The PDK used here is ASAP7 with modified .lib files: the timing, capacitance and power values were changed, while the .lef, .gds and wire RC files are unchanged. All results below are for the modified .lib, and differ from what the original PDK gives.

**config.mk**
```make
export PLATFORM = asap7
export DESIGN_NAME = addr8u_share_ctrl
export DESIGN_NICKNAME = d
export VERILOG_FILES = /design/src/rtl/addr8u_share_ctrl.sv
export SDC_FILE = /design/constraint.sdc
export NUM_CORES = 1
export LEC_CHECK = 0
export ABC_AREA = 0
export BUFFER_PORTS_ARGS = -buffer_cell BUFx2_ASAP7_75t_R
export CORE_MARGIN = 1
export CORE_UTILIZATION = 52
export CORNER = TC
export CTS_BUF_LIST = BUFx8_ASAP7_75t_R BUFx16f_ASAP7_75t_R
export CTS_CLUSTER_DIAMETER = 25
export CTS_CLUSTER_SIZE = 10
export DETAILED_ROUTE_END_ITERATION = 10
export PLACE_DENSITY = 0.91
export SLEW_MARGIN = 25
export SYNTH_ARGS = -nofsm -noshare
export SYNTH_HDL_FRONTEND = slang
export SYNTH_SLANG_ARGS = --single-unit
export TC_NLDM_LIB_FILES = /design/modified/asap7sc7p5t_AO_RVT_TT_nldm_211120.lib /design/modified/asap7sc7p5t_INVBUF_RVT_TT_nldm_220122.lib /design/modified/asap7sc7p5t_OA_RVT_TT_nldm_211120.lib /design/modified/asap7sc7p5t_SIMPLE_RVT_TT_nldm_211120.lib /design/modified/asap7sc7p5t_SEQ_RVT_TT_nldm_220123.lib
```
**constraint.sdc**
```tcl
# times in ps, capacitances in fF
create_clock -name clk -period 450 [get_ports clk]
set_clock_uncertainty 20 [all_clocks]
set_input_delay 90 -clock clk [delete_from_list [all_inputs] [get_ports clk]]
set_output_delay 90 -clock clk [all_outputs]
set_load 0.5 [all_outputs]
```
**src/rtl/addr8u_share_ctrl.sv**
```systemverilog
// rtl/addr8u_share_ctrl.sv - round-robin sharing of one external 8-bit adder among four requesters
// Optional feature macro: ADDR8U_TEMPORAL_REDUNDANCY_EN (compute each sum twice with swapped
// operands, compare, and retry up to MAX_RETRY times before flagging rsp_err).
module addr8u_share_ctrl #(
  parameter int MAX_RETRY = 2
) (
  input  logic        clk,
  input  logic        rst,
  input  logic [3:0]  req_valid,
  input  logic [31:0] req_a,
  input  logic [31:0] req_b,
  output logic [3:0]  req_ready,
  output logic [7:0]  add_a,
  output logic [7:0]  add_b,
  input  logic [8:0]  add_sum,
  output logic        rsp_valid,
  input  logic        rsp_ready,
  output logic [1:0]  rsp_id,
  output logic [8:0]  rsp_sum,
  output logic        rsp_err,
  output logic        busy,
  output logic [7:0]  fault_cnt
);

  typedef enum logic [1:0] {IDLE, EXEC1, EXEC2, RESP} state_t;

  state_t     state;
  state_t     state_nx;
  logic [1:0] rr;
  logic [1:0] win;
  logic [1:0] idx;
  logic       found;
  logic       grant;
  logic [7:0] op_a;
  logic [7:0] op_b;
  logic [1:0] op_id;
  logic [8:0] held_sum;
  logic [1:0] held_id;
  logic       held_err;

  // The retry budget only has meaning when non-negative; nothing is built for other values
  if (MAX_RETRY < 0) begin : g_max_retry_negative
  end

`ifdef ADDR8U_TEMPORAL_REDUNDANCY_EN
  localparam int RETRY_W = (MAX_RETRY < 1) ? 1 : $clog2(MAX_RETRY + 1);

  logic [8:0]         r1;
  logic [RETRY_W-1:0] retry;
  logic [7:0]         fault_count;
  logic               mismatch;
  logic               retry_left;

  // The second result is compared as it arrives from the adder, so it needs no register
  assign mismatch   = (state == EXEC2) && (add_sum != r1);
  assign retry_left = int'(retry) < MAX_RETRY;
  assign fault_cnt  = fault_count;
`else
  assign fault_cnt  = 8'd0;
`endif

  // Round-robin search for the first valid requester starting at the rr pointer
  always_comb begin
    found = 1'b0;
    win   = rr;
    idx   = rr;
    for (int i = 0; i < 4; i++) begin
      idx = rr + 2'(i);
      if (!found && req_valid[idx]) begin
        found = 1'b1;
        win   = idx;
      end
    end
  end

  // A grant is only offered while idle and out of reset, so at most one is in flight
  assign grant     = (state == IDLE) && !rst && found;
  assign req_ready = grant ? (4'b0001 << win) : 4'b0000;

  assign busy      = (state != IDLE);
  assign rsp_valid = (state == RESP);
  assign rsp_sum   = held_sum;
  assign rsp_id    = held_id;
  assign rsp_err   = held_err;

  // Next-state and adder operand steering; operands rest at zero outside the execute states
  always_comb begin
    state_nx = state;
    add_a    = 8'd0;
    add_b    = 8'd0;
    case (state)
      IDLE: begin
        if (grant) state_nx = EXEC1;
      end
      EXEC1: begin
        add_a = op_a;
        add_b = op_b;
`ifdef ADDR8U_TEMPORAL_REDUNDANCY_EN
        state_nx = EXEC2;
`else
        state_nx = RESP;
`endif
      end
      EXEC2: begin
`ifdef ADDR8U_TEMPORAL_REDUNDANCY_EN
        add_a = op_b;
        add_b = op_a;
        if (!mismatch)       state_nx = RESP;
        else if (retry_left) state_nx = EXEC1;
        else                 state_nx = RESP;
`else
        state_nx = IDLE;
`endif
      end
      RESP: begin
        if (rsp_ready) state_nx = IDLE;
      end
      default: state_nx = IDLE;
    endcase
  end

  // State register; reset aborts whatever transaction is in flight
  always_ff @(posedge clk) begin
    if (rst) state <= IDLE;
    else     state <= state_nx;
  end

  // Operand capture, arbitration pointer and response holding registers
  always_ff @(posedge clk) begin
    if (rst) begin
      rr       <= 2'd0;
      op_a     <= 8'd0;
      op_b     <= 8'd0;
      op_id    <= 2'd0;
      held_sum <= 9'd0;
      held_id  <= 2'd0;
      held_err <= 1'b0;
`ifdef ADDR8U_TEMPORAL_REDUNDANCY_EN
      r1          <= 9'd0;
      retry       <= '0;
      fault_count <= 8'd0;
`endif
    end else begin
      if (grant) begin
        op_a  <= req_a[{win, 3'b000} +: 8];
        op_b  <= req_b[{win, 3'b000} +: 8];
        op_id <= win;
        rr    <= win + 2'd1;
`ifdef ADDR8U_TEMPORAL_REDUNDANCY_EN
        retry <= '0;
`endif
      end
`ifdef ADDR8U_TEMPORAL_REDUNDANCY_EN
      if (state == EXEC1) r1 <= add_sum;
      if (state == EXEC2) begin
        if (!mismatch) begin
          held_sum <= r1;
          held_id  <= op_id;
          held_err <= 1'b0;
        end else begin
          if (fault_count != 8'hFF) fault_count <= fault_count + 8'd1;
          if (retry_left) begin
            retry <= retry + RETRY_W'(1);
          end else begin
            held_sum <= r1;
            held_id  <= op_id;
            held_err <= 1'b1;
          end
        end
      end
`else
      if (state == EXEC1) begin
        held_sum <= add_sum;
        held_id  <= op_id;
        held_err <= 1'b0;
      end
`endif
    end
  end

endmodule

```
**asap7_excerpts/config.mk**
```make
# From asap7/config.mk (excerpt)
# A value set with ?= is a default, which the design's own settings replace.
export DONT_USE_CELLS          = *x1p*_ASAP7* *xp*_ASAP7*
export DONT_USE_CELLS          += SDF* ICG*
export IO_PLACER_H             ?= M4
export IO_PLACER_V             ?= M5
export MIN_ROUTING_LAYER       ?= M2
export MIN_CLK_ROUTING_LAYER   ?= M4
export MAX_ROUTING_LAYER       ?= M7
```
**asap7_excerpts/tech.lef**
```lef
# From asap7/lef/asap7_tech_1x_201209.lef (excerpt)
LAYER M2
  TYPE ROUTING ;
  DIRECTION HORIZONTAL ;
  WIDTH 0.018 ;
  PITCH 0.045 0.036 ;
END M2
LAYER M3
  TYPE ROUTING ;
  DIRECTION VERTICAL ;
  PITCH 0.036 ;
  WIDTH 0.018 ;
END M3
LAYER M4
  TYPE ROUTING ;
  DIRECTION HORIZONTAL ;
  PITCH 0.048 ;
  WIDTH 0.024 ;
END M4
LAYER M5
  TYPE ROUTING ;
  DIRECTION VERTICAL ;
  PITCH 0.048 ;
  WIDTH 0.024 ;
END M5
LAYER M6
  TYPE ROUTING ;
  DIRECTION HORIZONTAL ;
  PITCH 0.064 ;
  WIDTH 0.032 ;
END M6
LAYER M7
  TYPE ROUTING ;
  DIRECTION VERTICAL ;
  PITCH 0.064 ;
  WIDTH 0.032 ;
  TYPE ROUTING ;
  DIRECTION VERTICAL ;
END M7
# From asap7/lef/asap7sc7p5t_28_R_1x_220121a.lef (excerpt)
SITE asap7sc7p5t
  CLASS CORE ;
  SIZE 0.054 BY 0.270 ;
END asap7sc7p5t
```
**asap7_excerpts/setRC.tcl**
```tcl
# From asap7/setRC.tcl (excerpt)
# Resistance in kohm and capacitance in fF, per um of wire. Final timing uses extracted values instead.
set_layer_rc -layer M2 -resistance 4.62311E-02 -capacitance 1.84542E-01
set_layer_rc -layer M3 -resistance 3.63251E-02 -capacitance 1.53955E-01
set_layer_rc -layer M4 -resistance 2.03083E-02 -capacitance 1.89434E-01
set_layer_rc -layer M5 -resistance 1.93005E-02 -capacitance 1.71593E-01
set_layer_rc -layer M6 -resistance 1.18619E-02 -capacitance 1.76146E-01
set_layer_rc -layer M7 -resistance 1.25311E-02 -capacitance 1.47030E-01
set_wire_rc -signal -resistance 3.23151E-02 -capacitance 1.73323E-01
set_wire_rc -clock -resistance 5.13971E-02 -capacitance 1.44549E-01
```
**asap7_excerpts/modified/cells.lib**
```liberty
/* modified .lib (not the original values) */
/* An excerpt, not the whole library; the values are the modified ones that the flow read. Cells:
   for some kinds of gate, the type with the most instances after synthesis of run 1. Some cells of
   the worst setup path after synthesis of run 1 are included. Delay tables are given for some arcs
   of that path, cut to the rows and columns near its slews and loads. The other tables are samples,
   cut to their first index points. Units and nominal conditions, the same in each file, are given
   once. Everything else is left out. */
/* /design/modified/asap7sc7p5t_AO_RVT_TT_nldm_211120.lib (modified) */
library (asap7sc7p5t_AO_RVT_TT_nldm_211120) {
  delay_model : table_lookup;
  capacitive_load_unit (1,ff);
  leakage_power_unit : "1pW";
  time_unit : "1ps";
  voltage_unit : "1V";
  input_threshold_pct_fall : 50;
  input_threshold_pct_rise : 50;
  nom_voltage : 0.7;
  output_threshold_pct_fall : 50;
  output_threshold_pct_rise : 50;
  slew_lower_threshold_pct_fall : 10;
  slew_lower_threshold_pct_rise : 10;
  slew_upper_threshold_pct_fall : 90;
  slew_upper_threshold_pct_rise : 90;
  lu_table_template (delay_template_7x7_x1) {
    variable_1 : input_net_transition;
    variable_2 : total_output_net_capacitance;
  }
  power_lut_template (power_template_7x7_x1) {
    variable_1 : input_transition_time;
    variable_2 : total_output_net_capacitance;
  }
  cell (AO22x1_ASAP7_75t_R) {
    area : 0.13122;
    leakage_power () {
      value : 61.418;
    }
    pin (Y) {
      direction : output;
      function : "(A1 * A2) + (B1 * B2)";
      timing () {
        related_pin : "A1";
        timing_sense : positive_unate;
        timing_type : combinational;
        cell_rise (delay_template_7x7_x1) {
          index_1 ("5, 10");
          index_2 ("0.72, 1.44");
          values ( \
            "14.6732, 17.1789", \
            "15.4998, 18.0037" \
          );
        }
      }
      internal_power () {
        related_pin : "B2";
        when : "(!A1 * !A2 * B1)";
        rise_power (power_template_7x7_x1) {
          index_1 ("5, 10, 20");
          index_2 ("0.72, 1.44");
          values ( \
            "0.0840367, 0.0874808", \
            "0.0817452, 0.0848378", \
            "0.0778723, 0.079908" \
          );
        }
      }
    }
    pin (A1) {
      direction : input;
      capacitance : 0.462875;
    }
    pin (A2) {
      direction : input;
      capacitance : 0.506634;
    }
    pin (B1) {
      direction : input;
      capacitance : 0.492196;
    }
    pin (B2) {
      direction : input;
      capacitance : 0.525068;
    }
  }
}
/* /design/modified/asap7sc7p5t_INVBUF_RVT_TT_nldm_220122.lib (modified) */
library (asap7sc7p5t_INVBUF_RVT_TT_nldm_211120) {
  lu_table_template (delay_template_7x7_x1) {
    variable_1 : input_net_transition;
    variable_2 : total_output_net_capacitance;
  }
  cell (BUFx2_ASAP7_75t_R) {
    area : 0.0729;
    leakage_power () {
      value : 125.512;
    }
    pin (Y) {
      direction : output;
      function : "A";
    }
    pin (A) {
      direction : input;
      capacitance : 0.582364;
    }
  }
  cell (BUFx6f_ASAP7_75t_R) {
    area : 0.1458;
    pin (Y) {
      direction : output;
      function : "A";
      timing () {
        related_pin : "A";
        timing_sense : positive_unate;
        timing_type : combinational;
        cell_fall (delay_template_7x7_x1) {
          index_1 ("5, 10");
          index_2 ("2.88, 5.76, 11.52");
          values ( \
            "8.08646, 9.23319, 11.1507", \
            "9.01976, 10.1675, 12.0888" \
          );
        }
      }
    }
    pin (A) {
      direction : input;
      capacitance : 1.31113;
    }
  }
  cell (INVx1_ASAP7_75t_R) {
    area : 0.04374;
    leakage_power () {
      value : 36.3227;
    }
    pin (Y) {
      direction : output;
      function : "!A";
      timing () {
        related_pin : "A";
        timing_sense : negative_unate;
        timing_type : combinational;
        cell_rise (delay_template_7x7_x1) {
          index_1 ("5, 10");
          index_2 ("0.72, 1.44");
          values ( \
            "6.00922, 8.56189", \
            "7.56844, 10.1058" \
          );
        }
      }
    }
    pin (A) {
      direction : input;
      capacitance : 0.663323;
    }
  }
}
/* /design/modified/asap7sc7p5t_OA_RVT_TT_nldm_211120.lib (modified) */
library (asap7sc7p5t_OA_RVT_TT_nldm_211120) {
  lu_table_template (delay_template_7x7_x1) {
    variable_1 : input_net_transition;
    variable_2 : total_output_net_capacitance;
  }
  power_lut_template (power_template_7x7_x1) {
    variable_1 : input_transition_time;
    variable_2 : total_output_net_capacitance;
  }
  cell (OA21x2_ASAP7_75t_R) {
    area : 0.10206;
    leakage_power () {
      value : 133.367;
    }
    pin (Y) {
      direction : output;
      function : "(A1 * B) + (A2 * B)";
      timing () {
        related_pin : "A1";
        timing_sense : positive_unate;
        timing_type : combinational;
        cell_rise (delay_template_7x7_x1) {
          index_1 ("5, 10, 20");
          index_2 ("1.44, 2.88, 5.76");
          values ( \
            "18.09, 21.2529, 26.7426", \
            "19.3944, 22.5551, 28.0381", \
            "22.2334, 25.3462, 30.8387" \
          );
        }
      }
      internal_power () {
        related_pin : "B";
        when : "(!A1 * A2)";
        rise_power (power_template_7x7_x1) {
          index_1 ("5, 10");
          index_2 ("1.44, 2.88, 5.76");
          values ( \
            "0.123575, 0.129547, 0.135606", \
            "0.120941, 0.126732, 0.132946" \
          );
        }
      }
    }
    pin (A1) {
      direction : input;
      capacitance : 0.743277;
    }
    pin (A2) {
      direction : input;
      capacitance : 0.783754;
    }
    pin (B) {
      direction : input;
      capacitance : 0.767356;
    }
  }
}
/* /design/modified/asap7sc7p5t_SIMPLE_RVT_TT_nldm_211120.lib (modified) */
library (asap7sc7p5t_SIMPLE_RVT_TT_nldm_211120) {
  lu_table_template (delay_template_7x7_x1) {
    variable_1 : input_net_transition;
    variable_2 : total_output_net_capacitance;
  }
  cell (AND3x1_ASAP7_75t_R) {
    area : 0.08748;
    leakage_power () {
      value : 110.836;
    }
    pin (Y) {
      direction : output;
      function : "(A * B * C)";
      timing () {
        related_pin : "C";
        timing_sense : positive_unate;
        timing_type : combinational;
        cell_fall (delay_template_7x7_x1) {
          index_1 ("10, 20");
          index_2 ("2.88, 5.76, 11.52");
          values ( \
            "14.067, 19.4572, 30.1098", \
            "16.0255, 21.4297, 32.1155" \
          );
        }
      }
    }
    pin (A) {
      direction : input;
      capacitance : 0.53078;
    }
    pin (B) {
      direction : input;
      capacitance : 0.497714;
    }
    pin (C) {
      direction : input;
      capacitance : 0.497061;
    }
  }
  cell (NAND2x1_ASAP7_75t_R) {
    area : 0.08748;
    leakage_power () {
      value : 66.6019;
    }
    pin (Y) {
      direction : output;
      function : "(!A) + (!B)";
      timing () {
        related_pin : "B";
        timing_sense : negative_unate;
        timing_type : combinational;
        cell_rise (delay_template_7x7_x1) {
          index_1 ("10, 20, 40");
          index_2 ("1.44, 2.88, 5.76");
          values ( \
            "8.69128, 12.5679, 20.1909", \
            "11.0747, 14.95, 22.5393", \
            "14.8581, 19.7249, 27.5987" \
          );
        }
      }
    }
    pin (A) {
      direction : input;
      capacitance : 1.00008;
    }
    pin (B) {
      direction : input;
      capacitance : 1.00023;
    }
  }
  cell (NOR2x1_ASAP7_75t_R) {
    area : 0.08748;
    leakage_power () {
      value : 51.6996;
    }
    pin (Y) {
      direction : output;
      function : "(!A * !B)";
    }
    pin (A) {
      direction : input;
      capacitance : 1.11151;
    }
    pin (B) {
      direction : input;
      capacitance : 1.12907;
    }
  }
  cell (NOR2x2_ASAP7_75t_R) {
    area : 0.1458;
    pin (Y) {
      direction : output;
      function : "(!A * !B)";
      timing () {
        related_pin : "B";
        timing_sense : negative_unate;
        timing_type : combinational;
        cell_fall (delay_template_7x7_x1) {
          index_1 ("10, 20, 40, 80");
          index_2 ("5.76, 11.52");
          values ( \
            "15.6754, 24.6822", \
            "19.0158, 27.9662", \
            "25.0257, 34.7771", \
            "33.5196, 46.4429" \
          );
        }
      }
    }
    pin (A) {
      direction : input;
      capacitance : 2.14318;
    }
    pin (B) {
      direction : input;
      capacitance : 2.27642;
    }
  }
  cell (OR3x1_ASAP7_75t_R) {
    area : 0.08748;
    leakage_power () {
      value : 90.8836;
    }
    pin (Y) {
      direction : output;
      function : "(A) + (B) + (C)";
    }
    pin (A) {
      direction : input;
      capacitance : 0.585594;
    }
    pin (B) {
      direction : input;
      capacitance : 0.547531;
    }
    pin (C) {
      direction : input;
      capacitance : 0.547815;
    }
  }
  cell (OR4x2_ASAP7_75t_R) {
    area : 0.11664;
    pin (Y) {
      direction : output;
      function : "(A) + (B) + (C) + (D)";
      timing () {
        related_pin : "B";
        timing_sense : positive_unate;
        timing_type : combinational;
        cell_fall (delay_template_7x7_x1) {
          index_1 ("5, 10");
          index_2 ("1.44, 2.88");
          values ( \
            "25.0029, 27.7376", \
            "25.6231, 28.3544" \
          );
        }
      }
    }
    pin (A) {
      direction : input;
      capacitance : 0.588309;
    }
    pin (B) {
      direction : input;
      capacitance : 0.546061;
    }
    pin (C) {
      direction : input;
      capacitance : 0.542841;
    }
    pin (D) {
      direction : input;
      capacitance : 0.560081;
    }
  }
  cell (TIELOx1_ASAP7_75t_R) {
    area : 0.04374;
    leakage_power () {
      value : 1.45692;
    }
    pin (L) {
      direction : output;
      function : "0";
    }
  }
  cell (XNOR2x2_ASAP7_75t_R) {
    area : 0.16038;
    leakage_power () {
      value : 276.748;
    }
    pin (Y) {
      direction : output;
      function : "(A * B) + (!A * !B)";
      timing () {
        related_pin : "A";
        timing_sense : positive_unate;
        timing_type : combinational;
        when : "B";
        cell_rise (delay_template_7x7_x1) {
          index_1 ("5, 10");
          index_2 ("1.44, 2.88");
          values ( \
            "16.3112, 19.0639", \
            "17.1712, 19.9236" \
          );
        }
      }
    }
    pin (A) {
      direction : input;
      capacitance : 0.972655;
    }
    pin (B) {
      direction : input;
      capacitance : 0.940348;
    }
  }
}
/* /design/modified/asap7sc7p5t_SEQ_RVT_TT_nldm_220123.lib (modified) */
library (asap7sc7p5t_SEQ_RVT_TT_nldm_220123) {
  lu_table_template (delay_template_7x7) {
    variable_1 : input_net_transition;
    variable_2 : total_output_net_capacitance;
  }
  power_lut_template (passive_power_template_7x1) {
    variable_1 : input_transition_time;
  }
  cell (DFFHQNx1_ASAP7_75t_R) {
    area : 0.2916;
    leakage_power () {
      value : 252.711;
    }
    pin (QN) {
      direction : output;
      function : "IQN";
      timing () {
        related_pin : "CLK";
        timing_sense : non_unate;
        timing_type : rising_edge;
        cell_rise (delay_template_7x7) {
          index_1 ("5, 10, 20");
          index_2 ("0.72, 1.44");
          values ( \
            "28.6002, 31.5727", \
            "29.6529, 32.6287", \
            "31.6405, 34.6171" \
          );
        }
      }
    }
    pin (CLK) {
      direction : input;
      capacitance : 0.602915;
      internal_power () {
        when : "(!D * !QN)";
        fall_power (passive_power_template_7x1) {
          index_1 ("5, 10");
          values ( \
            "0.45907, 0.456324" \
          );
        }
      }
    }
    pin (D) {
      direction : input;
      capacitance : 0.709704;
    }
    ff (IQN,IQNN) {
      clocked_on : "CLK";
      next_state : "!D";
    }
  }
}
```
(results with the modified .lib)
## Yosys cells after proc, flatten, opt, wreduce, memory -nomap -nowiden

Cells that the tools add are included.

| cells by class | value |
|---|---|
| $add $sub $neg | 4 |
| multiply operators | 0 |
| div/mod/pow operators | 0 |
| magnitude comparators | 4 |
| equality and inequality tests | 5 |
| shift operators | 3 |
| mux-type cells | 21 |
| bitwise gates (word level) | 0 |
| reductions and logical operators | 12 |

Operators by type and width:

| kind | number |
|---|---|
| variable part select 32 x 6 -> 8 bit | 2 |
| two-way mux 8 bit | 2 |
| less-than comparator 2 x 3 -> 1 bit (second input constant) | 4 |
| two-way mux 2 bit | 5 |
| binary-select mux 1 bit (select 2 bit) | 4 |
| two-way mux 1 bit | 8 |
| case mux 2 bit (4 select lines) | 1 |
| logical AND 1 bit | 5 |
| adder 2 x 1 -> 2 bit (second input constant) | 2 |
| adder 2 bit (second input constant) | 2 |
| equality test 2 bit (second input constant) | 2 |
| logical NOT 1 bit | 4 |
| two-way mux 4 bit | 1 |
| left shift 1 x 2 -> 4 bit (first input constant) | 1 |
| equality test 2 x 1 -> 1 bit (second input constant) | 1 |
| logical NOT 2 bit | 1 |
| != test 2 x 1 -> 1 bit (second input constant) | 1 |
| != test 2 bit (second input constant) | 1 |
| AND reduction 2 bit | 1 |
| nonzero test 2 bit | 1 |

| storage, ports and cells | value |
|---|---|
| bits in registers | 33 |
| latch bits | 0 |
| bits in writable memories | 0 |
| bits in read-only memories | 0 |
| output and inout port bits | 42 |
| word-level logic and storage cells | 56 |
| memories | 0 |

## Depth between registers and ports, before layout

Gate-level depths: netlist of run 1.

| depth | value |
|---|---|
| depth in word-level cells | 15 |
| mapped depth | 7 |
| mapped depth without buffers | 5 |

## Worst setup path before layout of run 1

Ideal clock, no wire load.

| timing | value |
|---|---|
| path kind | input port to output port |
| start point | input port req_valid[2] |
| end point | output port req_ready[2] |
| data arrival time | 208.0 ps |
| data required time | 340.0 ps |
| path slack | 132.0 ps |
| cell stages on the path | 7 |
| cells stage by stage | BUFx6f OR4x2 AND3x1 NAND2x1 NOR2x2 BUFx2 AND2x2 |

| between the ends | value |
|---|---|
| word-level cells in the longest chain between the ends | 14 |
| elaborated cells on any way between the ends | 24 |

Ends and longest elaborated chain:

| element | line | RTL |
|---|---|---|
| from (decl) | 9 | `input logic [3:0] req_valid,` |
| binary-select mux 1 bit (select 2 bit) | 69 | `if (!found && req_valid[idx]) begin` |
| two-way mux 1 bit (not written as such) | 69 |  |
| two-way mux 1 bit | 69 |  |
| logical NOT 1 bit | 69 |  |
| logical AND 1 bit | 69 |  |
| two-way mux 1 bit | 69 |  |
| logical NOT 1 bit | 69 |  |
| logical AND 1 bit | 69 |  |
| two-way mux 1 bit | 69 |  |
| logical NOT 1 bit | 69 |  |
| logical AND 1 bit | 69 |  |
| two-way mux 2 bit or two-way mux 1 bit (tied branches) | 69 |  |
| left shift 1 x 2 -> 4 bit or logical AND 1 bit (tied branches) | 78, 77 |  |
| two-way mux 4 bit (*) | 78 | `assign req_ready = grant ? (4'b0001 << win) : 4'b0000;` |
| to (decl) | 12 | `output logic [3:0] req_ready,` |

Every way passes the cells marked *; elsewhere a longest branch is shown, timed or not. The select of a mux whose other input is x is not followed.

## Final worst setup path of run 1

| timing | value |
|---|---|
| start point | input port req_valid[0] |
| end point | output port req_ready[3] |

The elaborated chain is that of the path after synthesis.

## Cells and area after synthesis of run 1, for the excerpt's cell types

Cells by type:

| cell type | number | area of all instances (sq um) |
|---|---|---|
| INVx1 | 36 | 1.575 |
| AO22x1 | 34 | 4.461 |
| DFFHQNx1 | 33 | 9.623 |
| OA21x2 | 33 | 3.368 |
| BUFx2 | 30 | 2.187 |
| AND3x1 | 18 | 1.575 |
| BUFx6f | 4 | 0.583 |
| NAND2x1 | 4 | 0.350 |
| NOR2x1 | 2 | 0.175 |
| OR3x1 | 2 | 0.175 |
| XNOR2x2 | 1 | 0.160 |
| NOR2x2 | 1 | 0.146 |
| OR4x2 | 1 | 0.117 |
| TIELOx1 | 1 | 0.044 |
| other types (12) | 60 | 7.377 |
| all cells | 260 | 31.916 |

## Cell delays on the worst setup path before layout of run 1

Ideal clock, no wire load.

| start of the path | value |
|---|---|
| path kind | input port to output port |
| input arrival | 90.0 ps |

Arc by arc:

| cell type | timing arc | transitions | slew at the input (ps) | output load (fF) | arc delay (ps) |
|---|---|---|---|---|---|
| BUFx6f | A to Y | fall to fall | 0.0 | 5.38 | 8.1 |
| OR4x2 | B to Y | fall to fall | 5.5 | 1.65 | 25.5 |
| AND3x1 | C to Y | fall to fall | 10.4 | 3.56 | 15.4 |
| NAND2x1 | B to Y | fall to rise | 15.2 | 3.90 | 16.5 |
| NOR2x2 | B to Y | rise to fall | 28.5 | 6.54 | 22.8 |
| BUFx2 | A to Y | fall to fall | 29.0 | 6.33 | 18.3 |
| AND2x2 | B to Y | fall to fall | 13.2 | 0.50 | 11.3 |

| at the end point | value |
|---|---|
| data arrival time | 208.0 ps |
| data required time | 340.0 ps |
| path slack | 132.0 ps |

(results with the modified .lib)
==> out/metrics.csv, run 1 <==
stage,metric,value,unit
outcome,status,completed,
timing,slew_headroom,0.473,
pwr,power.internal,215,uW
synthesis,ys_seq_area_frac,0.302,
die,top_level_ports,122,
pwr,p_sw,148,uW
timing,worst_slack,102,ps
synthesis,syn_inst,260,
layout,final_common_cell,BUFx2,
clock_tree,postCtsSetupRepairBufs,0,
critical_path,cp-end-kind,primary output,
pwr,seqPwrFrac,0.311,
layout,seq_area,9.62,um2
clock_tree,ctsLongestPathBuffers,2,
grt,grt_pass1_vias,2708,
synthesis,synth-simple-area-share,0.101,
critical_path,critPathKind,primary input to primary output,
worst_hold_path,holdPathEnd,op_id[0]$_SDFFE_PP0P_,
drt,first_iter_violations,88,
clock_tree,cts_root_buf,BUFx8,
drt,final_antenna_net_count,0,
drt,num_vias,2878,
clock_tree,numClockSinks,33,
critical_path,crit_arrival,238,ps
critical_path,cp.required,340,ps
placement,gp_congestion,0.540,
synthesis,syn_avg_cell_area,0.123,um2
critical_path,crit_path_start_kind,primary input,
timing,slew_violations,0,
timing,fin_setup_tns,0,ps
worst_hold_path,timing.hold.worst.start,op_id[0]$_SDFFE_PP0P_,
clock_tree,clk_latency,24,ps
grt,overflow,0,
pwr,power.share.switching,0.408,
layout,final_cell_mix,"BUFx2 (112), INVx1 (37), AO22x1 (34)",
synthesis,synth_compound_area_frac,0.453,
timing,rsz0062_at_grt,false,
clock_tree,path_clk_slew,8,ps
timing,fmax,2880,MHz
synthesis,synth_top_flop_cell,DFFHQNx1,
synthesis,synth_area,31.9,um2
pwr,clkPwrFrac,0.203,
die,rows,28,
grt,track_usage,0.0949,
die,dieHeight,9.83,um
timing,finalSetupViolations,0,
synthesis,synthArstFlopShare,0,
critical_path,r2r_cells,3,
die,design.die.area,96.7,um2
placement,dp_hpwl,596,um
placement,pre_cts_slack,105,ps
synthesis,synth_comb_area_leader,compound AO/OA/AOI/OAI gates,
die,fp.dieW,9.83,um
synthesis,synth_cell_types,26,
critical_path,r2r_start,state[0]$_SDFFE_PP0P_,
drt,wl,753,um
critical_path,cp_max_fo,19,
drt,drt_pass1_iterations,4,
layout,area.growth.synth_to_final,27.5,%
die,core_area,58.8,um2
layout,multi_input_area,17.8,um2
placement,place_inst,406,
flow_run,maxCapViolations,0,
pwr,ir_drop,2410,uV
worst_hold_path,hold_class,flop to flop,
layout,diodes,0,
critical_path,rrSetupSlack,207,ps
clock_tree,cts_buffers,5,
clock_tree,cts_tree,done,
grt,grt_start_max_net_pins,37,
timing,finalHoldViolCount,0,
layout,drive_gt1_frac,0.545,
drt,drc,0,
clock_tree,ctsHoldBuffers,0,
synthesis,synth_fa_ha_area_frac,0,
pwr,power_frac_comb,0.486,
pwr,power_density,8920,mW/mm2
drt,via_per_inst,6.95,
die,start_util,0.543,
layout,nets,437,
clock_tree,cts_resized,0,
pwr,p_leak,0.0292,uW
timing,final.period_utilization,0.773,
layout,fillers,336,
worst_hold_path,hold_depth,2,
critical_path,r2r-end,rsp_sum[6]$_SDFFE_PP0P_,
timing,tightestPinTransition,169,ps
placement,io_buffers,112,
clock_tree,ctsHtreeMaxLevel,2,
timing,fin_crit,348,ps
layout,layout.cells.non_filler,414,
synthesis,yosysWarnings,1,
drt,wl_per_cell,1.82,um
synthesis,ys_ff_latch,33,
grt,grt_pass1_wl,1200,um
synthesis,synthXorXnorAreaFrac,0.00503,
[power by group through the flow]
stage | sequential, uW | clock, uW | combinational (uW)
after global routing | 114 | 76.9 | 185
final | 113 | 73.7 | 176
after detailed placement | 114 | 0 | 176
after floorplan | 112 | 0 | 152
after CTS | 113 | 74.3 | 176
after global placement | 114 | 0 | 173
[per-layer routing]
metal / global-route usage / wire length [um]
M2: 0.213 / 283
M3: 0.157 / 305
M4: 0.0533 / 108
M5: 0.0490 / 55
M6: 0 / 0
M7: 0 / 0
[synth_stat cells, types with 2 or more instances]
cell type,instances,share of area
AO222x2,16,0.088
AOI21x1,3,0.011
AO21x1,16,0.044
INVx1,36,0.049
AND3x1,18,0.049
NOR2x1,2,0.0055
BUFx2,30,0.069
NAND2x1,4,0.011
OR3x1,2,0.0055
AO22x1,34,0.14
OA211x2,12,0.044
OA21x2,33,0.11
AO32x1,2,0.0073
DFFHQNx1,33,0.30
BUFx6f,4,0.018
AND2x2,5,0.014
[sequential cells by signal (all words and copies together) (netlist names)]
name,flops
op_a,8
op_id,2
op_b,8
state,2
rsp_sum,9
rsp_id,2
rr,2
[logic make-up (layout without fill, tap and decap cells)]
kind of cell / after synthesis / count (layout)
and+or+nand+nor: 35 / 35
other: 1 / 9
AOI/OAI and AO/OA: 119 / 119
buffers and inverters: 71 / 161
DFF: 33 / 33
xor gates and xnor gates: 1 / 1
[worst max-delay path, cell delays in order]
cell and delay (ps):
BUFx2 12, OR4x2 29, AND3x1 16, NAND2x1 18
NOR2x2 37, AND2x2 19, BUFx2 9
[final cells by class]
cell class	count	share of cell area
multi-input combinational	155	0.438
sequential	33	0.236
timing repair buffer	116	0.209
inverter	37	0.0401
tap	56	0.0401
clock buffer	5	0.0215
tie	9	0.00967
clock inverter	3	0.00466
[stage by stage]
stage	instance area [um2]	hold slack, ps	util	total power (uW)
global route	40.7	24.6	0.692	376
floorplan	32.3	20.9	-	263
CTS	40.7	23.3	0.692	364
detailed placement	39.6	23.2	0.674	290
finish	40.7	23.3	0.692	363
global placement	39.6	21.9	0.674	287
[how the worst max path moves through the flow]
stage / from / to / slack (ps)
finish: req_valid[0] / req_ready[3] / 102
global route: rst / req_ready[3] / 98
CTS: rst / req_ready[3] / 105
detailed placement: rst / req_ready[3] / 105
global placement: req_valid[0] / req_ready[2] / 110
floorplan: req_valid[2] / req_ready[2] / 132
Power figures use the tool's default switching activity.
==> run 2: changes to the inputs <==
Settings changed: CORE_UTILIZATION 52 to 48, PLACE_DENSITY 0.91 to 0.85.
Clock period 450 ps to 350 ps, I/O delays scaled along.
(results with the modified .lib)
==> run 2 against run 1 <==
  * Via count up 0.17%
  * Total power up 30%
  * Sequential power up 28%
  * Non-clock buffer count up 4
  * Worst hold slack better by 0.12 ps
  * Register-to-register slack worse by 91 ps
  * Clock-buffer cell count unchanged
  * Die area up 6.6%
  * Utilization down 4.4 points
  * Global-route usage down 0.32 points
  * Sequential share of layout area down 0.23 points
  * Setup slack worse by 36 ps
==> out/metrics.csv, run 2 (synthesis gave the netlist of run 1 again) <==
stage,metric,value,unit,change
die,fp.dieW,10.2,um,+3.3%
timing,tightestPinTransition,116,ps,-52.7 ps
drt,wl_m4,116,um,+7.4%
clock_tree,numClockSinks,33,,unchanged
clock_tree,cts_resized,0,,unchanged
grt,grt_start_max_net_pins,36,,-2.7%
layout,final_common_cell,BUFx2,,
worst_hold_path,holdPathEnd,op_id[0]$_SDFFE_PP0P_,,
drt,drt_pass1_iterations,4,,unchanged
clock_tree,postCtsSetupRepairBufs,0,,unchanged
critical_path,rrSetupSlack,115,ps,-91 ps
drt,wl,782,um,+3.9%
clock_tree,cts_buffers,5,,unchanged
layout,postLayoutCoreUtil,0.648,,-0.0442
clock_tree,ctsHtreeMaxLevel,2,,unchanged
clock_tree,clk_latency,24,ps,about the same
drt,drc,0,,unchanged
placement,dp_hpwl,622,um,+4.4%
critical_path,cp-end-kind,primary output,,
grt,grt_pass1_vias,2671,,-1.4%
timing,finalHoldViolCount,0,,unchanged
critical_path,r2r_start,rr[1]$_SDFFE_PP0P_,,
drt,first_iter_violations,80,,-9.1%
clock_tree,cts_root_buf,BUFx8,,
pwr,power.internal,279,uW,+30%
clock_tree,path_clk_slew,8,ps,about the same
outcome,status,completed,,
critical_path,critPathKind,primary input to primary output,,
layout,largest_register_ffs,9,,unchanged
drt,via_per_inst,6.86,,-1.3%
pwr,p_sw,193,uW,+30%
timing,fmax,3520,MHz,
clock_tree,cts_tree,done,,
timing,fin_crit,284,ps,
timing,final.period_utilization,0.811,,
grt,grt_pass1_wl,1200,um,+0.42%
clock_tree,ctsLongestPathBuffers,2,,unchanged
worst_hold_path,timing.hold.worst.start,op_id[0]$_SDFFE_PP0P_,,
drt,wl_m2,287,um,+1.4%
critical_path,crit_path_start_kind,primary input,,
pwr,clkPwrFrac,0.202,,about the same
flow_run,maxCapViolations,0,,unchanged
timing,fin_setup_tns,0,ps,unchanged
pwr,ir_drop,2970,uV,+23%
grt,overflow,0,,unchanged
pwr,seqPwrFrac,0.307,,-0.004
drt,wl_per_cell,1.86,um,+2.4%
timing,slew_headroom,0.638,,+0.165
drt,num_vias,2883,,+0.17%
die,top_level_ports,122,,unchanged
timing,slew_violations,0,,unchanged
critical_path,crit_arrival,194,ps,-44 ps
timing,rsz0062_at_grt,false,,
die,dieHeight,10.2,um,+3.3%
clock_tree,ctsHoldBuffers,0,,unchanged
pwr,power_frac_comb,0.491,,+0.005
die,design.die.area,103,um2,+6.6%
die,rows,29,,+3.6%
layout,final_cell_mix,"BUFx2 (112), INVx1 (36), AO22x1 (34)",,
layout,drive_gt1_frac,0.552,,+0.00779
layout,nets,441,,+0.92%
worst_hold_path,hold_class,flop to flop,,
critical_path,r2r_cells,7,,+4
die,core_area,63.4,um2,+7.9%
pwr,p_leak,0.0296,uW,+1.6%
critical_path,r2r-end,op_b[6]$_SDFFE_PP0P_,,
grt,track_usage,0.0917,,-0.00320
layout,area.growth.synth_to_final,28.8,%,
critical_path,cp.required,260,ps,-80 ps
pwr,power.share.switching,0.409,,+0.00123
placement,gp_congestion,0.536,,-0.80%
die,start_util,0.503,,-0.0397
pwr,power_density,11500,mW/mm2,+29%
critical_path,cp_max_fo,8,,-11
worst_hold_path,hold_depth,2,,unchanged
layout,diodes,0,,unchanged
drt,final_antenna_net_count,0,,unchanged
drt,m3_length,318,um,+4.3%
timing,finalSetupViolations,0,,unchanged
placement,io_buffers,112,,unchanged
==> run 2: cell types whose count changed in the layout (fill, tap and decap cells not counted) <==
cell / previous run / this run
INVx3: 2 / 1
INVx1: 37 / 36
BUFx3: 4 / 8
INVx2: 1 / 3
==> run 2: how the worst max path moves through the flow <==
stage | slack (ps) | end | start | cells past startpoint
final | 66 | req_ready[2] | req_valid[2] | 7
after global routing | 64 | req_ready[2] | req_valid[2] | 7
after CTS | 68 | req_ready[2] | req_valid[2] | 7
after detailed placement | 68 | req_ready[3] | req_valid[2] | 7
after global placement | 70 | req_ready[3] | req_valid[0] | 7
after floorplan | 72 | req_ready[2] | req_valid[2] | 7
==> run 2: layer usage <==
layer	share of wire	track usage
M2	0.37	0.204
M3	0.41	0.157
M4	0.15	0.0500
M5	0.077	0.0441
M6	0	0
M7	0	0
==> run 2: power groups by stage <==
stage	Sequential, uW	Combinational, uW	Clock [uW]
6_report	145	232	95.1
4_1_cts	145	231	95.3
2_1_floorplan	144	195	0
3_5_place_dp	147	231	0
3_3_place_gp	146	228	0
5_1_grt	146	243	98.8
==> run 2: final cells by class <==
cell class	instances	area, um2
inverter	37	1.63
multi-input combinational	155	17.8
fill	355	22.3
timing repair buffer	120	8.86
clock buffer	5	0.875
tap	58	1.69
sequential	33	9.62
tie	9	0.394
clock inverter	3	0.190
==> run 2: through the flow <==
stage / cells / area [um2] / hold slack (ps) / power, uW / worst slack, ps
6_report: 420 / 41.1 / 23.4 / 472 / 66.1
5_1_grt: 420 / 41.1 / 26.1 / 488 / 64.2
4_1_cts: 420 / 41.1 / 23.8 / 471 / 67.6
3_5_place_dp: 412 / 40.1 / 23.4 / 377 / 67.9
3_3_place_gp: 412 / 40.1 / 22.3 / 374 / 70.4
2_1_floorplan: 268 / 32.3 / 20.9 / 339 / 72.0
==> run 2: critical path, stage by stage <==
cell,delay [ps]
BUFx2,13
OR4x2,27
AND3x1,16
NAND2x1,18
NOR2x2,23
AND2x2,15
BUFx2,9
==> run 3: changes to the inputs <==
Settings changed: CORE_UTILIZATION 48 to 43, PLACE_DENSITY 0.85 to 0.81.
Clock period 350 ps to 261 ps, I/O delays scaled along.
(results with the modified .lib)
==> run 3 against run 2 <==
  * Flip-flop and latch count unchanged
  * Global-route usage is 0.72 points lower
  * Design area grew 1.2%
  * Combinational power up 35%
  * Sequential share of layout area decreased by 0.28 points
  * Routed wire length up 1.8%
  * Utilization shrank 6.9 points
  * Worst hold slack got worse by 0.98 ps
  * Via count is 1.4% lower
  * Sequential power rose by 34%
  * Clock power increased by 48%
  * Clock-buffer cell count is the same
==> out/metrics.csv, run 3 (synthesis gave the netlist of run 1 again) <==
stage,metric,value,unit,change
critical_path,cp_max_fo,17,,+9
layout,area.growth.synth_to_final,30.4,%,
clock_tree,cts_resized,0,,unchanged
grt,grt_start_max_net_pins,34,,-5.6%
critical_path,cp-end-kind,primary output,,
timing,final.period_utilization,0.938,,
die,rows,31,,+6.9%
outcome,status,completed,,
timing,slew_headroom,0.811,,+0.173
layout,largest_register_ffs,9,,unchanged
critical_path,crit_buf_inv,2,,unchanged
timing,slew_violations,0,,unchanged
timing,fmax,4080,MHz,
drt,wl,796,um,+1.8%
drt,wl_per_cell,1.86,um,+0.12%
drt,final_antenna_net_count,0,,unchanged
drt,num_vias,2844,,-1.4%
timing,worst_slack,16.2,ps,-49.9 ps
grt,grt_pass1_wl,1240,um,+3.6%
timing,fin_setup_tns,0,ps,unchanged
placement,io_buffers,112,,unchanged
clock_tree,path_clk_slew,10,ps,about the same
timing,hold_ws,22.5,ps,-0.977 ps
timing,finalHoldViolCount,0,,unchanged
timing,fin_crit,245,ps,
grt,overflow,0,,unchanged
die,dieHeight,10.6,um,+4.5%
drt,first_iter_violations,141,,+76%
critical_path,path_cells,INVx2 -> AO32x1 -> AO221x2 -> AND2x2 -> BUFx2,,
clock_tree,ctsLongestPathBuffers,2,,unchanged
flow_run,maxCapViolations,0,,unchanged
critical_path,critical-path-max-stage-delay,41,ps,+14 ps
pwr,ir_drop,3900,uV,+31%
grt,grt_pass1_vias,2751,,+3.0%
layout,nets,444,,+0.68%
drt,drc,0,,unchanged
layout,postLayoutCoreUtil,0.579,,-0.0693
worst_hold_path,hold_class,flop to flop,,
layout,diodes,0,,unchanged
critical_path,critPathKind,flop to primary output,,
clock_tree,numClockSinks,33,,unchanged
placement,placed_area,40.4,um2,+0.95%
drt,drt_pass1_iterations,4,,unchanged
die,design.die.area,113,um2,+9.3%
clock_tree,ctsHtreeMaxLevel,2,,unchanged
placement,gp_congestion,0.518,,-3.2%
layout,final_cell_area,41.6,um2,+1.2%
placement,dp_hpwl,635,um,+2.1%
critical_path,crit_slowest_cell,DFFHQNx1,,
die,core_area,71.9,um2,+13%
layout,final_common_cell,BUFx2,,
layout,drive_gt1_frac,0.556,,+0.00368
layout,final_cell_mix,"BUFx2 (112), INVx1 (36), AO22x1 (34)",,
timing,finalSetupViolations,0,,unchanged
clock_tree,cts_root_buf,BUFx8,,
drt,via_per_inst,6.66,,-3.0%
critical_path,cp.required,189,ps,-71 ps
layout,seq_area,9.62,um2,unchanged
timing,tightestPinTransition,60.5,ps,-55.4 ps
critical_path,crit_arrival,173,ps,-21 ps
clock_tree,ctsHoldBuffers,0,,unchanged
clock_tree,postCtsSetupRepairBufs,0,,unchanged
die,start_util,0.444,,-0.0591
grt,track_usage,0.0845,,-0.00720
placement,pre_cts_slack,18.0,ps,-49.9 ps
die,top_level_ports,122,,unchanged
clock_tree,cts_buffers,5,,unchanged
pwr,power_density,15600,mW/mm2,+36%
clock_tree,clk_latency,25,ps,about the same
layout,fillers,391,,+10%
clock_tree,cts_tree,done,,
pwr,p_leak,0.0302,uW,+1.9%
layout,multi_input_area,17.8,um2,unchanged
critical_path,crit_path_start_kind,flop,,
die,fp.dieW,10.6,um,+4.5%
timing,rsz0062_at_grt,false,,
critical_path,cp_top_family,compound AO/OA/AOI/OAI gates,,
-- run 3: worst paths after layout --
| path | slack, ps | cells past startpoint | start | end |
|---|---|---|---|---|
| worst max-delay path | 16 | 5 | rr[1]$_SDFFE_PP0P_ | req_ready[2] |
| worst min-delay path | 22 | 2 | op_id[0]$_SDFFE_PP0P_ | op_id[0]$_SDFFE_PP0P_ |
| worst max register to register | 44 | 6 | rr[1]$_SDFFE_PP0P_ | op_a[0]$_SDFFE_PP0P_ |
| worst min register to register | 22 | 2 | op_id[0]$_SDFFE_PP0P_ | op_id[0]$_SDFFE_PP0P_ |
-- run 3: routing by layer --
| layer | wire length, um | track usage |
|---|---|---|
| M6 | 0 | 0 |
| M3 | 315 | 0.145 |
| M4 | 114 | 0.0457 |
| M5 | 58 | 0.0362 |
| M2 | 306 | 0.191 |
| M7 | 0 | 0 |
-- run 3: final cells by class --
class	instances	area share
inverter	37	0.0392
timing repair buffer	123	0.219
sequential	33	0.231
multi-input combinational	155	0.429
tie	9	0.00946
clock buffer	5	0.0210
clock inverter	3	0.00736
tap	62	0.0434
-- run 3: worst register-to-register path: stages, from the launching register on --
cell and delay, ps:
DFFHQNx1 41, INVx2 14, AO32x1 25, AO221x2 40
BUFx3 22, AO22x1 23, AO222x2 28
-- run 3: where the power goes --
part | internal (uW) | total (uW) | switching, uW
clock network | 68.1 | 141 | 72.9
logic | 137 | 313 | 176
registers | 176 | 194 | 18.5
total | 381 | 648 | 267
-- run 3: per-stage QoR --
| stage | std cells | total power (uW) |
|---|---|---|
| floorplan | 268 | 454 |
| global placement | 419 | 505 |
| detailed placement | 419 | 509 |
| CTS | 427 | 649 |
| global route | 427 | 671 |
| finish | 427 | 648 |
